$ cat src/rtl/booth_mult_seq.sv
// -----------------------------------------------------------------------------
// booth_mult_seq
// Sequential Booth multiplier, WIDTH x WIDTH -> 2*WIDTH, one recoding step per
// clock through a single adder. Operands are interpreted as two's complement
// (signed_mode=1) or unsigned (signed_mode=0). Either way they are extended to
// an internal width E, and the same signed Booth datapath is used.
//
// Build option:
//   BOOTH_RADIX4_EN  defined   -> radix-4 recoding, E even, N = E/2 steps
//                    undefined -> radix-2 recoding, E = WIDTH+1, N = WIDTH+1
//   Results are identical in both builds; only latency differs.
//
// Ports:
//   clk          clock, rising edge
//   rst_n        synchronous active-low reset
//   start        multiply request, accepted only in IDLE
//   signed_mode  operand interpretation, sampled with start
//   a_in, b_in   multiplicand / multiplier, sampled with start
//   busy         high in RUN and DONE
//   done         one-cycle pulse, prod valid in that cycle
//   prod         low 2*WIDTH bits of the product, held until the next result
// -----------------------------------------------------------------------------
module booth_mult_seq #(
   parameter int WIDTH = 8
) (
   input  logic               clk,
   input  logic               rst_n,
   input  logic               start,
   input  logic               signed_mode,
   input  logic [WIDTH-1:0]   a_in,
   input  logic [WIDTH-1:0]   b_in,
   output logic               busy,
   output logic               done,
   output logic [2*WIDTH-1:0] prod
);

`ifdef BOOTH_RADIX4_EN
   localparam int E = ((WIDTH % 2) == 0) ? (WIDTH + 2) : (WIDTH + 3);
   localparam int N = E / 2;
`else
   localparam int E = WIDTH + 1;
   localparam int N = WIDTH + 1;
`endif
   // One guard bit in the accumulator so that adding +/-2M cannot overflow.
   localparam int AW = E + 1;
   localparam int CW = $clog2(N + 1);
   localparam logic [CW-1:0] CNT_LOAD = CW'(N);
   localparam logic [CW-1:0] CNT_ONE  = {{(CW-1){1'b0}}, 1'b1};
   localparam logic [CW-1:0] CNT_ZERO = {CW{1'b0}};

   typedef enum logic [1:0] {
      S_IDLE = 2'b00,
      S_RUN  = 2'b01,
      S_DONE = 2'b10
   } state_t;

`ifdef BOOTH_RADIX4_EN
   // Radix-4 partial product selected by the triplet {q1, q0, q-1}.
   function automatic logic [AW-1:0] booth_term(input logic [2:0] trip,
                                                input logic [E-1:0] m);
      logic [AW-1:0] m1;
      logic [AW-1:0] m2;
      m1 = {m[E-1], m};
      // m has at least two redundant sign bits, so a plain left shift is 2M.
      m2 = {m, 1'b0};
      case (trip)
         3'b001, 3'b010: booth_term = m1;
         3'b011:         booth_term = m2;
         3'b100:         booth_term = -m2;
         3'b101, 3'b110: booth_term = -m1;
         default:        booth_term = {AW{1'b0}};
      endcase
   endfunction
`else
   // Radix-2 partial product selected by the pair {q0, q-1}.
   function automatic logic [AW-1:0] booth_term(input logic [1:0] pair,
                                                input logic [E-1:0] m);
      logic [AW-1:0] m1;
      m1 = {m[E-1], m};
      case (pair)
         2'b01:   booth_term = m1;
         2'b10:   booth_term = -m1;
         default: booth_term = {AW{1'b0}};
      endcase
   endfunction
`endif

   state_t               state_q, state_d;
   logic [AW-1:0]        acc_q, acc_d;
   logic [E-1:0]         q_q, q_d;
   logic                 qm1_q, qm1_d;
   logic [E-1:0]         m_q, m_d;
   logic [CW-1:0]        cnt_q, cnt_d;
   logic                 busy_q, busy_d;
   logic                 done_q, done_d;
   logic [2*WIDTH-1:0]   prod_q, prod_d;

   logic [AW-1:0]        sum_s;
   logic [AW+E-1:0]      full_s;
   logic [E-1:0]         a_ext_s;
   logic [E-1:0]         b_ext_s;
   logic                 unused_s;

   assign busy = busy_q;
   assign done = done_q;
   assign prod = prod_q;

   // {acc, Q} holds the exact product once all steps are done; only the low
   // 2*WIDTH bits are meaningful.
   assign full_s   = {acc_q, q_q};
   assign unused_s = ^full_s[AW+E-1:2*WIDTH];

   // Operand extension: after this both modes are plain signed arithmetic.
   assign a_ext_s = signed_mode ? {{(E-WIDTH){a_in[WIDTH-1]}}, a_in}
                                : {{(E-WIDTH){1'b0}}, a_in};
   assign b_ext_s = signed_mode ? {{(E-WIDTH){b_in[WIDTH-1]}}, b_in}
                                : {{(E-WIDTH){1'b0}}, b_in};

   // Next-state logic: handshake FSM plus one Booth step per RUN cycle.
   always_comb begin
      state_d = state_q;
      acc_d   = acc_q;
      q_d     = q_q;
      qm1_d   = qm1_q;
      m_d     = m_q;
      cnt_d   = cnt_q;
      busy_d  = busy_q;
      done_d  = 1'b0;
      prod_d  = prod_q;
`ifdef BOOTH_RADIX4_EN
      sum_s   = acc_q + booth_term({q_q[1], q_q[0], qm1_q}, m_q);
`else
      sum_s   = acc_q + booth_term({q_q[0], qm1_q}, m_q);
`endif
      case (state_q)
         S_IDLE: begin
            if (start) begin
               acc_d   = {AW{1'b0}};
               q_d     = b_ext_s;
               qm1_d   = 1'b0;
               m_d     = a_ext_s;
               cnt_d   = CNT_LOAD;
               busy_d  = 1'b1;
               state_d = S_RUN;
            end else begin
               busy_d  = 1'b0;
            end
         end
         S_RUN: begin
            if (cnt_q == CNT_ZERO) begin
               prod_d  = full_s[2*WIDTH-1:0];
               done_d  = 1'b1;
               state_d = S_DONE;
            end else begin
               // Arithmetic right shift of {acc, Q, q-1} after the add.
`ifdef BOOTH_RADIX4_EN
               acc_d = {{2{sum_s[AW-1]}}, sum_s[AW-1:2]};
               q_d   = {sum_s[1:0], q_q[E-1:2]};
               qm1_d = q_q[1];
`else
               acc_d = {sum_s[AW-1], sum_s[AW-1:1]};
               q_d   = {sum_s[0], q_q[E-1:1]};
               qm1_d = q_q[0];
`endif
               cnt_d = cnt_q - CNT_ONE;
            end
         end
         S_DONE: begin
            busy_d  = 1'b0;
            state_d = S_IDLE;
         end
         default: begin
            busy_d  = 1'b0;
            state_d = S_IDLE;
         end
      endcase
   end

   // State and output registers with synchronous active-low reset.
   always_ff @(posedge clk) begin
      if (!rst_n) begin
         state_q <= S_IDLE;
         acc_q   <= {AW{1'b0}};
         q_q     <= {E{1'b0}};
         qm1_q   <= 1'b0;
         m_q     <= {E{1'b0}};
         cnt_q   <= CNT_ZERO;
         busy_q  <= 1'b0;
         done_q  <= 1'b0;
         prod_q  <= {(2*WIDTH){1'b0}};
      end else begin
         state_q <= state_d;
         acc_q   <= acc_d;
         q_q     <= q_d;
         qm1_q   <= qm1_d;
         m_q     <= m_d;
         cnt_q   <= cnt_d;
         busy_q  <= busy_d;
         done_q  <= done_d;
         prod_q  <= prod_d;
      end
   end

endmodule

$ cat config.mk
export PLATFORM = asap7
export DESIGN_NAME = booth_mult_seq
export DESIGN_NICKNAME = d
export VERILOG_FILES = /design/src/rtl/booth_mult_seq.sv
export SDC_FILE = /design/constraint.sdc
export NUM_CORES = 1
export LEC_CHECK = 0
export BUFFER_PORTS_ARGS = -buffer_cell BUFx2_ASAP7_75t_R
export CAP_MARGIN = 5
export CORE_MARGIN = 2
export CORE_UTILIZATION = 60
export CORNER = WC
export DETAILED_ROUTE_END_ITERATION = 8
export PLACE_DENSITY_LB_ADDON = 0.25
export SYNTH_ARGS = -nofsm -noshare
export SYNTH_HDL_FRONTEND = slang
export SYNTH_SLANG_ARGS = --single-unit
$ cat constraint.sdc
# times in ps, capacitances in fF
create_clock -name clk -period 1017 [get_ports clk]
set_clock_uncertainty 10 [all_clocks]
set_input_delay 101.7 -clock clk [delete_from_list [all_inputs] [get_ports clk]]
set_output_delay 101.7 -clock clk [all_outputs]
set_load 2 [all_outputs]
Word-level counts from Yosys, hierarchy flattened
Index checks and enable logic that the tools add are counted.
- memories kept: 0
- latch bits: 0
- flip-flop bits (word level): 53
- ROM bits: 0
- memory bits (writable): 0
- input port bits: 20
- $mul: 0
- order comparisons: 0
- reductions and logical operators: 8
- shift operators: 0
- add/subtract/negate cells: 3
- div/mod/pow operators: 0
- multiplexer cells: 21
- bitwise gates (word level): 0
- equal/unequal tests: 6
- operators by type and width (kind ; count):
    $pmux 10 s2 ; 2
    $mux 9 ; 4
    $mux 10 ; 2
    $pmux 9 s2 ; 1
    $add 10x10->10 ; 1
    $neg 10->10 ; 1
    $mux 4 ; 2
    $pmux 4 s2 ; 1
    $reduce_and 2->1 ; 4
    $ne 2x2->1 const B ; 3
    $eq 2x1->1 const B ; 2
    $logic_not 4->1 ; 1
    $mux 1 ; 4
    $mux 2 ; 2
    $pmux 1 s2 ; 2
    $pmux 2 s2 ; 1
    $sub 4x1->4 const B ; 1
    $reduce_and 3->1 ; 1
    $eq 2x2->1 const B ; 1
    $logic_not 2->1 ; 1
    $reduce_bool 2->1 ; 1

Depth between registers and ports, before layout
Gate-level depths: netlist of run 1.
- depth after elaboration: 5
- depth in mapped cells: 15
- gate-level depth less buffers: 14

Worst setup path before layout of run 1
No wires, ideal clock.
- path kind: register to register
- from: reg q_q[0]
- to: reg acc_q[7]
- data arrival time: 692.8 ps
- path slack: 304.2 ps
- path buffers: 1
- cell stages (with the launch flop): 16
- cells stage by stage: DFFHQNx1 -> BUFx3 -> INVx1 -> NAND2x1 -> AO21x1 -> OR2x2 -> FAx1 -> FAx1 -> INVx1 -> FAx1 -> AO32x1 -> AO22x2 -> AO221x1 -> OA211x2 -> AND4x1 -> OR3x1
- cells in the longest elaborated chain, start to end: 5
- ends and longest elaborated chain (element ; line ; source):
    start: declaration ; 90 ; logic [E-1:0] q_q, q_d;
    start signal: assignment ; 184 ; q_q <= {E{1'b0}};
    start signal: assignment ; 194 ; q_q <= q_d;
    $eq 2x2->1 or $eq 2x1->1 (tied branches) ; 80 ; case (pair)
    $pmux 10 s2 (*) ; 80 ;
    $add 10x10->10 (*) ; 133 ; sum_s = acc_q + booth_term({q_q[0], qm1_q}, m_q);
    $mux 10 (*) ; 150 ; if (cnt_q == CNT_ZERO) begin
    $pmux 10 s2 (*) ; 135 ; case (state_q)
    end signal: assignment ; 183 ; acc_q <= {AW{1'b0}};
    end: declaration ; 89 ; logic [AW-1:0] acc_q, acc_d;
Every way passes the cells marked *; elsewhere a longest branch is shown, timed or not. The select of a mux whose other input is x is not followed.
A chain may end at the register's enable or synchronous reset.

Worst setup path in the final report of run 1
Ends and elaborated chain as after synthesis.

==> results.tsv, run 1 <==
stage	metric	value	unit
finish	antenna_cells	0	
routing	wire_per_inst	1.81	µm
routing	dr.pass1.iters	4	
sta	fin_crit	784	ps
worst_setup_path	end_kind	register	
die	die_w	12.6	µm
yosys	synthCells	367	
finish	area.growth.synth_to_final	3.12	%
pwr	pwr_density_cell	2640	nW/µm²
yosys	synthFlopType	DFFHQNx1	
sta	rsz0062_at_grt	no	
routing	ant_nets	0	
yosys	ys_async_sr_fraction	0	%
placement	place.gp.congestion	0.555	
worst_setup_path	arrival	841	ps
cts	postCtsSetupRepairBufs	0	
global_route	gr-total-overflow	0	
placement	port_buffers	37	
yosys	netlist_area	44.9	µm²
worst_setup_path	crit_required	1074	ps
die	ios	38	
cts	cts_tree	built	
die	start_util	62.5	%
yosys	synth-seq-area-share	33.8	%
worst_setup_path	startpoint_type	register	
placement	pre_cts_ws	241	ps
pwr	ir_drop	828	µV
routing	num_vias	2877	
min_path	min_to	m_q[6]	
min_path	min_path_type	in -> reg	
global_route	grt_pass1_wl	1240	µm
yosys	yosysWarningCount	1	
global_route	grt_pass1_vias	2628	
cts	cts_resized	0	
cts	ctsHoldBuffers	0	
global_route	grt_start_max_net_pins	48	
pwr	leakagePower	565	nW
worst_setup_path	cp_max_fo	9	
finish	fin_nets	380	
worst_setup_path	cpPeakStageDelay	133	ps
routing	wl	760	µm
job	cap_violations	0	
sta	setup_slack	233	ps
worst_setup_path	r2r_slack	233	ps
placement	dpl_cell_area	45.2	µm²
finish	drive_gt1_share	40.5	%
sta	slew_violations	0	
finish	final_area	46.3	µm²
worst_setup_path	worstSetupPathType	reg -> reg	
worst_setup_path	cp_top_family	compound AO/OA/AOI/OAI gates	
run_status	status	finished, final reports clean	
sta	relSlewSlack	28.2	%
pwr	finalPower	0.122	mW
cts	htreeDepth	2	
sta	fmax	1.28	GHz
die	die_area	160	µm²
min_path	holdPathStages	2	
cts	clk_pin_slew_worst_paths	73	ps
yosys	synth_cell_types	38	
worst_setup_path	crit_chain	INVx1 -> NAND2x1 -> AO21x1 -> OR2x2 -> FAx1 -> FAx1 -> INVx1 -> FAx1 -> AO32x1 -> AO22x2 -> AO221x1 -> OA211x2 -> AND4x1 -> OR3x1	
die	row_count	31	
cts	clk_latency	87	ps
cts	cts_sinks	52	
yosys	synthesis.nets	390	
worst_setup_path	path_buf_inv	2	
routing	vias_per_cell	6.85	
cts	cts_max_path_buffers	2	
yosys	syn_area_per_cell	0.122	µm²
sta	period_share	77.1	%
worst_setup_path	cp_slowest_cell	DFFHQNx1	
sta	worstMarginPinSlew	230	ps
die	die_h	12.6	µm
routing	drc	0	
sta	setup_viol	0	
global_route	grtUsageTotal	5.67	%
min_path	min_from	a_in[6]	
worst_setup_path	worstReg2RegStart	q_q[0]	
sta	finalHoldViolCount	0	
worst_setup_path	critPathMostFrequentCell	FAx1	
yosys	ys_seq_elements	52	
placement	dpl.hpwl	563	µm
worst_setup_path	cp-startpoint	q_q[0]	
cts	cts_buffers	5	
cts	cts_root_buf	BUFx2	
routing	drtIter0Drc	106	
die	core_area	71.9	µm²
sta	fin_tns_setup	0	ps
worst_setup_path	r2r_end	acc_q[7]	
worst_setup_path	rr_worst_depth	14	
how the worst max path moves through the flow:
stage	endpoint	depth (start not counted)	slack (ps)
after global placement	acc_q[7]	14	262
after floorplan	acc_q[7]	15	304
after CTS	acc_q[7]	14	230
after detailed placement	acc_q[7]	14	241
after global routing	acc_q[7]	14	196
final	acc_q[7]	14	233
synthesized netlist by cell type (2+ instances only):
| library cell | number | share of area [%] |
|---|---|---|
| AND2x2 | 18 | 3.5 |
| AND3x1 | 15 | 2.9 |
| AO21x1 | 7 | 1.4 |
| AO221x1 | 10 | 3.2 |
| AO32x1 | 5 | 1.3 |
| AOI21x1 | 3 | 0.78 |
| BUFx2 | 51 | 8.3 |
| BUFx3 | 2 | 0.39 |
| BUFx6f | 3 | 0.97 |
| DFFHQNx1 | 52 | 34 |
| FAx1 | 3 | 1.4 |
| INVx1 | 50 | 4.9 |
| MAJx2 | 2 | 0.58 |
| NAND2x1 | 30 | 5.8 |
| NAND3x1 | 4 | 1.4 |
| NOR2x1 | 8 | 1.6 |
| NOR3x1 | 2 | 0.71 |
| OA211x2 | 35 | 9.1 |
| OA21x2 | 10 | 2.3 |
| OA22x2 | 3 | 0.97 |
| OAI21x1 | 2 | 0.52 |
| OR2x2 | 11 | 2.1 |
| OR3x1 | 12 | 2.3 |
| OR4x1 | 3 | 0.68 |
| XNOR2x2 | 13 | 4.6 |
layout make-up:
type | count | area (µm²)
clock buffer | 7 | 1.01
clock inverter | 1 | 0.0729
fill | 379 | 25.6
inverter | 51 | 2.25
multi-input combinational | 208 | 23.2
sequential | 52 | 15.2
tap | 62 | 1.81
timing repair buffer | 39 | 2.84
through the flow:
stage          utilization, %  std cells  hold WS [ps]
6_report                 64.4        420          41.2
3_5_place_dp             62.9        412          94.5
5_1_grt                  64.4        420          34.9
3_3_place_gp             62.9        412          93.1
4_1_cts                  64.4        420          40.1
2_1_floorplan               -        367          88.7
cell usage in the layout (no fill, tap or decap), types with 4 or more instances in the layout:
cell type,instances
AND2x2,18
NOR2x1,8
AO32x1,5
AND3x1,15
OA211x2,35
BUFx2,44
NAND2x1,30
OR3x1,12
INVx1,50
OR2x2,11
DFFHQNx1,52
AO21x1,7
OA21x2,10
AO221x1,10
XNOR2x2,13
NAND3x1,4
flip-flops by register name, indices dropped and copies added, names as in the netlist:
register and count:
q_q 9, m_q 9, acc_q 9, cnt_q 4, qm1_q 1, state_q 2
done 1, busy 1, prod 16
cell families (layout without fill, tap and decap cells):
group           Yosys count  count (layout)  synth area share [%]
buf+inv                 107              98                  14.6
simple gates            108             108                  22.8
fa+ha+maj                 5               5                  1.95
xor+xnor                 13              13                  4.64
compound gates           82              82                  22.2
flops                    52              52                  33.8
power by group:
| part | switching (mW) | leakage (nW) | internal, mW | total (mW) |
|---|---|---|---|---|
| logic | 0.0162 | 406 | 0.0169 | 0.0335 |
| clock network | 0.0151 | 19.9 | 0.0153 | 0.0305 |
| registers | 0.00398 | 139 | 0.0543 | 0.0584 |
metal layers:
| metal | GRT usage [%] | wire length, µm |
|---|---|---|
| M4 | 1.71 | 62 |
| M3 | 11.0 | 356 |
| M6 | 0 | 0 |
| M5 | 1.60 | 29 |
| M7 | 0 | 0 |
| M2 | 13.2 | 311 |
Note: power is estimated with default switching activity, not from simulation.
==> run 2: changes to the inputs <==
- CORE_UTILIZATION: 60 -> 59
- clock period: 1017 -> 800 ps (I/O delays scaled with it)
==> run 2 against run 1 <==
Compared with the run above:
- non-clock buffer count is 3 higher
- via count is 4.0% higher
- sequential power is 27% higher
- final area is 0.28% higher
- critical path type unchanged
- critical endpoint unchanged
- final cell count is 0.71% higher
==> results.tsv, run 2 (synthesized netlist as in run 1, its figures left out) <==
stage	metric	value	unit	change
run_status	status	finished, final reports clean		
routing	ant_nets	0		unchanged
die	start_util	62.1	%	-0.39 points
sta	period_share	92.6	%	+16 points
min_path	holdPathStages	2		unchanged
sta	fmax	1.35	GHz	+5.8%
cts	cts_root_buf	BUFx2		
global_route	grt_start_max_net_pins	35		-27%
routing	wl	793	µm	+4.3%
finish	largest_reg_flops	16		unchanged
cts	cts_resized	0		unchanged
worst_setup_path	rr_worst_depth	14		unchanged
global_route	grtUsageTotal	5.83	%	+0.16 points
worst_setup_path	r2r_end	acc_q[7]		
sta	hold_slack	22.2	ps	-19.1 ps
placement	port_buffers	37		unchanged
cts	cts_max_path_buffers	2		unchanged
routing	wire_per_inst	1.87	µm	+3.6%
worst_setup_path	end_kind	register		
finish	area.growth.synth_to_final	3.41	%	
routing	drtIter0Drc	137		+29%
finish	final_cell_mix	52 x DFFHQNx1, 50 x INVx1, 48 x BUFx2		
global_route	grt_pass1_vias	2703		+2.9%
worst_setup_path	worstSetupPathType	reg -> reg		
finish	fillers	385		+1.6%
global_route	grt_pass1_wl	1270	µm	+2.7%
worst_setup_path	crit_required	859	ps	-216 ps
pwr	ir_drop	1060	µV	+28%
pwr	pwr_density_cell	3300	nW/µm²	+25%
finish	final_common_cell	DFFHQNx1		
die	die_h	12.7	µm	+0.58%
sta	slew_violations	0		unchanged
cts	htreeDepth	2		unchanged
worst_setup_path	critPathCapture	acc_q[7]		
die	die_w	12.7	µm	+0.58%
sta	fin_tns_setup	0	ps	unchanged
placement	place.gp.congestion	0.540		-2.6%
routing	dr.pass1.iters	4		unchanged
placement	dpl.hpwl	580	µm	+3.1%
global_route	gr-total-overflow	0		unchanged
pwr	finalPower	0.153	mW	+25%
cts	cts_tree	built		
cts	cts_sinks	52		unchanged
worst_setup_path	cp-startpoint	q_q[0]		
die	core_area	72.3	µm²	+0.63%
placement	pre_cts_ws	70.3	ps	-171 ps
finish	drive_gt1_share	41.0	%	+0.49 points
sta	setup_slack	59.1	ps	-174 ps
worst_setup_path	startpoint_type	register		
sta	relSlewSlack	28.5	%	+0.29 points
routing	vias_per_cell	7.07		+3.3%
cts	clk_latency	88	ps	about the same
sta	finalHoldViolCount	0		unchanged
pwr	leakagePower	566	nW	+0.25%
die	ios	38		unchanged
die	die_area	162	µm²	+1.2%
finish	fin_nets	383		+0.79%
worst_setup_path	r2r_slack	59	ps	-174 ps
sta	rsz0062_at_grt	no		
worst_setup_path	arrival	799	ps	-42 ps
cts	clk_pin_slew_worst_paths	67	ps	-6 ps
finish	antenna_cells	0		unchanged
routing	drc	0		unchanged
sta	worstMarginPinSlew	229	ps	-0.921 ps
min_path	min_path_type	in -> reg		
cts	postCtsSetupRepairBufs	0		unchanged
die	row_count	31		unchanged
sta	setup_viol	0		unchanged
routing	num_vias	2992		+4.0%
cts	ctsHoldBuffers	0		unchanged
worst_setup_path	cp_max_fo	9		unchanged
worst_setup_path	worstReg2RegStart	q_q[0]		
cts	cts_buffers	5		unchanged
sta	fin_crit	741	ps	-42.8 ps
job	cap_violations	0		unchanged
## run 2: changes by cell type in the layout (fill, tap and decap cells not counted), sizes merged
cell	before	now
BUF	46	50
INV	52	51
## run 2: how the worst min path moves through the flow
stage               startpoint       end
finish                 a_in[5]    m_q[5]
detailed placement    cnt_q[2]  cnt_q[2]
global route           a_in[2]    m_q[2]
CTS                    a_in[5]    m_q[5]
floorplan             acc_q[0]  acc_q[0]
global placement      cnt_q[2]  cnt_q[2]
## run 2: report_power, final
part / internal, mW / total [mW] / switching, mW
logic: 0.0216 / 0.0428 / 0.0208
registers: 0.0690 / 0.0741 / 0.00499
clock network: 0.0176 / 0.0364 / 0.0188
total: 0.108 / 0.153 / 0.0446
## run 2: cell type report
cell class	count	area [µm²]	area share, %
clock buffers	8	0.991	2.14
inverters	51	2.25	4.84
multi-input cells	208	23.2	49.9
flip-flops and latches	52	15.2	32.7
well taps	62	1.81	3.89
repair buffers	42	3.06	6.60
## run 2: worst max-delay path, stage by stage (launching register included)
cell      delay (ps)
DFFHQNx1         132
INVx1             36
NAND2x1           46
AO21x1            46
OR2x2             35
FAx1              31
FAx1              54
INVx1             33
FAx1              55
AO32x1            56
AO22x2            37
AO221x1           37
OA211x2           43
AND4x1            46
OR3x1             26
## run 2: stage by stage
step	utilization, %	cell area, µm²	std cells
floorplan	-	44.9	367
global placement	62.8	45.4	415
detailed placement	62.8	45.4	415
CTS	64.2	46.4	423
global route	64.2	46.4	423
finish	64.2	46.4	423
## run 2: metal layers
metal  up-vias  wire length, µm  share of wire (%)  global-route usage [%]
M7           -                0                  0                       0
M6           0                0                  0                       0
M5           0               28                3.5                    1.77
M4          34               71                9.0                    1.94
M3         161              375                 47                    11.0
M2        1610              317                 40                    13.7
M1        1187                -                  -                       -
==> run 3: changes to the inputs <==
- PLACE_DENSITY_LB_ADDON: 0.25 -> 0.2
- clock period: 800 -> 780 ps (I/O delays scaled with it)
==> run 3 against run 2 <==
Compared with the run above:
- sequential share of layout area hardly changed
- sequential power is 2% higher
- sequential cell count stayed put
- critical path depth stayed put
- non-clock buffer count is 1 higher
- die area stayed put
- critical path type unchanged
- critical endpoint unchanged
==> results.tsv, run 3 (synthesized netlist as in run 1, its figures left out) <==
stage	metric	value	unit	change
placement	dpl_cell_area	45.5	µm²	+0.16%
finish	drive_gt1_share	41.2	%	+0.16 points
sta	fin_crit	729	ps	-11.4 ps
pwr	leakagePower	567	nW	+0.17%
die	die_w	12.7	µm	unchanged
routing	wire_per_inst	1.86	µm	-0.61%
worst_setup_path	critPathMostFrequentCell	FAx1		
sta	fin_tns_setup	0	ps	unchanged
sta	slew_violations	0		unchanged
pwr	p_comb_share	28.2	%	+0.3 points
worst_setup_path	rr_worst_depth	14		unchanged
sta	setup_slack	50.6	ps	-8.59 ps
die	ios	38		unchanged
worst_setup_path	end_kind	register		
sta	setup_viol	0		unchanged
global_route	busiest_layer	M2		
cts	cts_resized	0		unchanged
sta	hold_slack	15.6	ps	-6.51 ps
run_status	status	finished, final reports clean		
placement	pre_cts_ws	66.4	ps	-3.88 ps
die	start_util	62.1	%	unchanged
cts	htreeDepth	2		unchanged
global_route	gr-total-overflow	0		unchanged
cts	cts_buffers	5		unchanged
routing	vias_per_cell	7.02		-0.70%
finish	fin_nets	384		+0.26%
pwr	switching_share	29.8	%	+0.72 points
sta	finalHoldViolCount	0		unchanged
worst_setup_path	cpPeakStageDelay	100	ps	-32 ps
placement	dpl.hpwl	580	µm	about the same
worst_setup_path	arrival	789	ps	-11 ps
sta	worstMarginPinSlew	234	ps	+4.87 ps
min_path	min_to	m_q[1]		
finish	final_common_cell	DFFHQNx1		
sta	relSlewSlack	26.9	%	-1.5 points
routing	drc	0		unchanged
cts	clk_pin_slew_worst_paths	72	ps	+6 ps
worst_setup_path	worstReg2RegStart	qm1_q		
sta	rsz0062_at_grt	no		
worst_setup_path	cp_slowest_cell	DFFHQNx1		
worst_setup_path	r2r_end	acc_q[7]		
cts	postCtsSetupRepairBufs	0		unchanged
cts	cts_max_path_buffers	2		unchanged
global_route	grt_pass1_wl	1280	µm	+1.0%
pwr	pwr-share-clk	23.7	%	about the same
worst_setup_path	crit_chain	BUFx2 -> NAND2x1 -> AO21x1 -> OR2x2 -> FAx1 -> FAx1 -> INVx1 -> FAx1 -> AO32x1 -> AO22x2 -> AO221x1 -> OA211x2 -> AND4x1 -> OR3x1		
worst_setup_path	worstSetupPathType	reg -> reg		
die	core_area	72.3	µm²	unchanged
cts	ctsHoldBuffers	0		unchanged
cts	cts_tree	built		
global_route	gr-usage-m2	13.4	%	-0.28 points
worst_setup_path	startpoint_type	register		
pwr	p_int	0.110	mW	+1.8%
sta	period_share	93.5	%	+0.91 points
finish	fillers	416		+8.1%
worst_setup_path	cp_max_fo	7		-2
job	cap_violations	0		unchanged
placement	port_buffers	37		unchanged
routing	ant_nets	0		unchanged
global_route	grt_start_max_net_pins	48		+37%
min_path	min_path_type	in -> reg		
routing	num_vias	2978		-0.47%
routing	wl	790	µm	-0.38%
global_route	grt_pass1_vias	2721		+0.67%
routing	drtIter0Drc	99		-28%
worst_setup_path	crit_required	839	ps	-19 ps
pwr	p_seq_share	48.1	%	-0.2 points
cts	clk_latency	89	ps	about the same
global_route	m4_usage	2.11	%	+0.17 points
finish	antenna_cells	0		unchanged
global_route	m3_usage	11.2	%	+0.26 points
cts	cts_root_buf	BUFx2		
cts	cts_sinks	52		unchanged
pwr	netSwitchingPower	0.0470	mW	+5.4%
finish	area.growth.synth_to_final	3.54	%	
worst_setup_path	r2r_slack	51	ps	-9 ps
pwr	pwr_density_cell	3390	nW/µm²	+2.7%
finish	final_area	46.5	µm²	+0.13%
pwr	ir_drop	836	µV	-21%
min_path	min_from	a_in[1]		
die	die_h	12.7	µm	unchanged
sta	fmax	1.37	GHz	+1.6%
finish	final_cell_mix	52 x DFFHQNx1, 50 x INVx1, 49 x BUFx2		
finish	largest_reg_flops	16		unchanged
global_route	grtUsageTotal	5.91	%	+0.078 points
placement	place.gp.congestion	0.566		+4.7%
die	row_count	31		unchanged
min_path	holdPathStages	2		unchanged
routing	dr.pass1.iters	4		unchanged
die	die_area	162	µm²	unchanged
[run 3: cell types whose count changed in the layout (fill, tap and decap cells not counted), sizes merged]
cell / before / now
INV: 51 / 52
[run 3: power by group through the flow]
stage	Clock, mW	Sequential, mW	Combinational, mW
after floorplan	0	0.0769	0.0439
after global placement	0	0.0782	0.0442
after detailed placement	0	0.0784	0.0443
after CTS	0.0376	0.0758	0.0445
after global routing	0.0397	0.0764	0.0468
final	0.0374	0.0758	0.0445
[run 3: final cells by class]
cell class / count / area (µm²) / area share, %
clock buffers: 7 / 0.875 / 1.88
clock inverters: 1 / 0.102 / 0.220
inverters: 51 / 2.25 / 4.83
multi-input cells: 208 / 23.2 / 49.8
flip-flops and latches: 52 / 15.2 / 32.6
well taps: 62 / 1.81 / 3.89
repair buffers: 43 / 3.13 / 6.74
[run 3: routing by layer]
| layer | vias up | routed length [µm] |
|---|---|---|
| M1 | 1189 | - |
| M5 | 0 | 36 |
| M2 | 1603 | 315 |
| M7 | - | 0 |
| M6 | 0 | 0 |
| M4 | 31 | 70 |
| M3 | 155 | 367 |
[run 3: how the worst max path moves through the flow]
stage	start	depth (start not counted)	to	slack (ps)
5_1_grt	qm1_q	14	acc_q[7]	22
2_1_floorplan	q_q[0]	15	acc_q[7]	67
6_report	qm1_q	14	acc_q[7]	51
3_5_place_dp	qm1_q	14	acc_q[7]	66
4_1_cts	qm1_q	14	acc_q[7]	53
3_3_place_gp	qm1_q	14	acc_q[7]	79
[run 3: through the flow]
stage / total power [mW] / util (%) / std cells
5_1_grt: 0.163 / 64.3 / 424
6_report: 0.158 / 64.3 / 424
3_3_place_gp: 0.122 / 62.9 / 416
4_1_cts: 0.158 / 64.3 / 424
2_1_floorplan: 0.121 / - / 367
3_5_place_dp: 0.123 / 62.9 / 416
[run 3: worst max-delay path: cells and delay by family, from the launching register on]
kind	cells	cell delay, ps
compound gates	5	217
simple gates	4	154
fa+ha+maj	3	141
flops	1	100
buf+inv	2	86
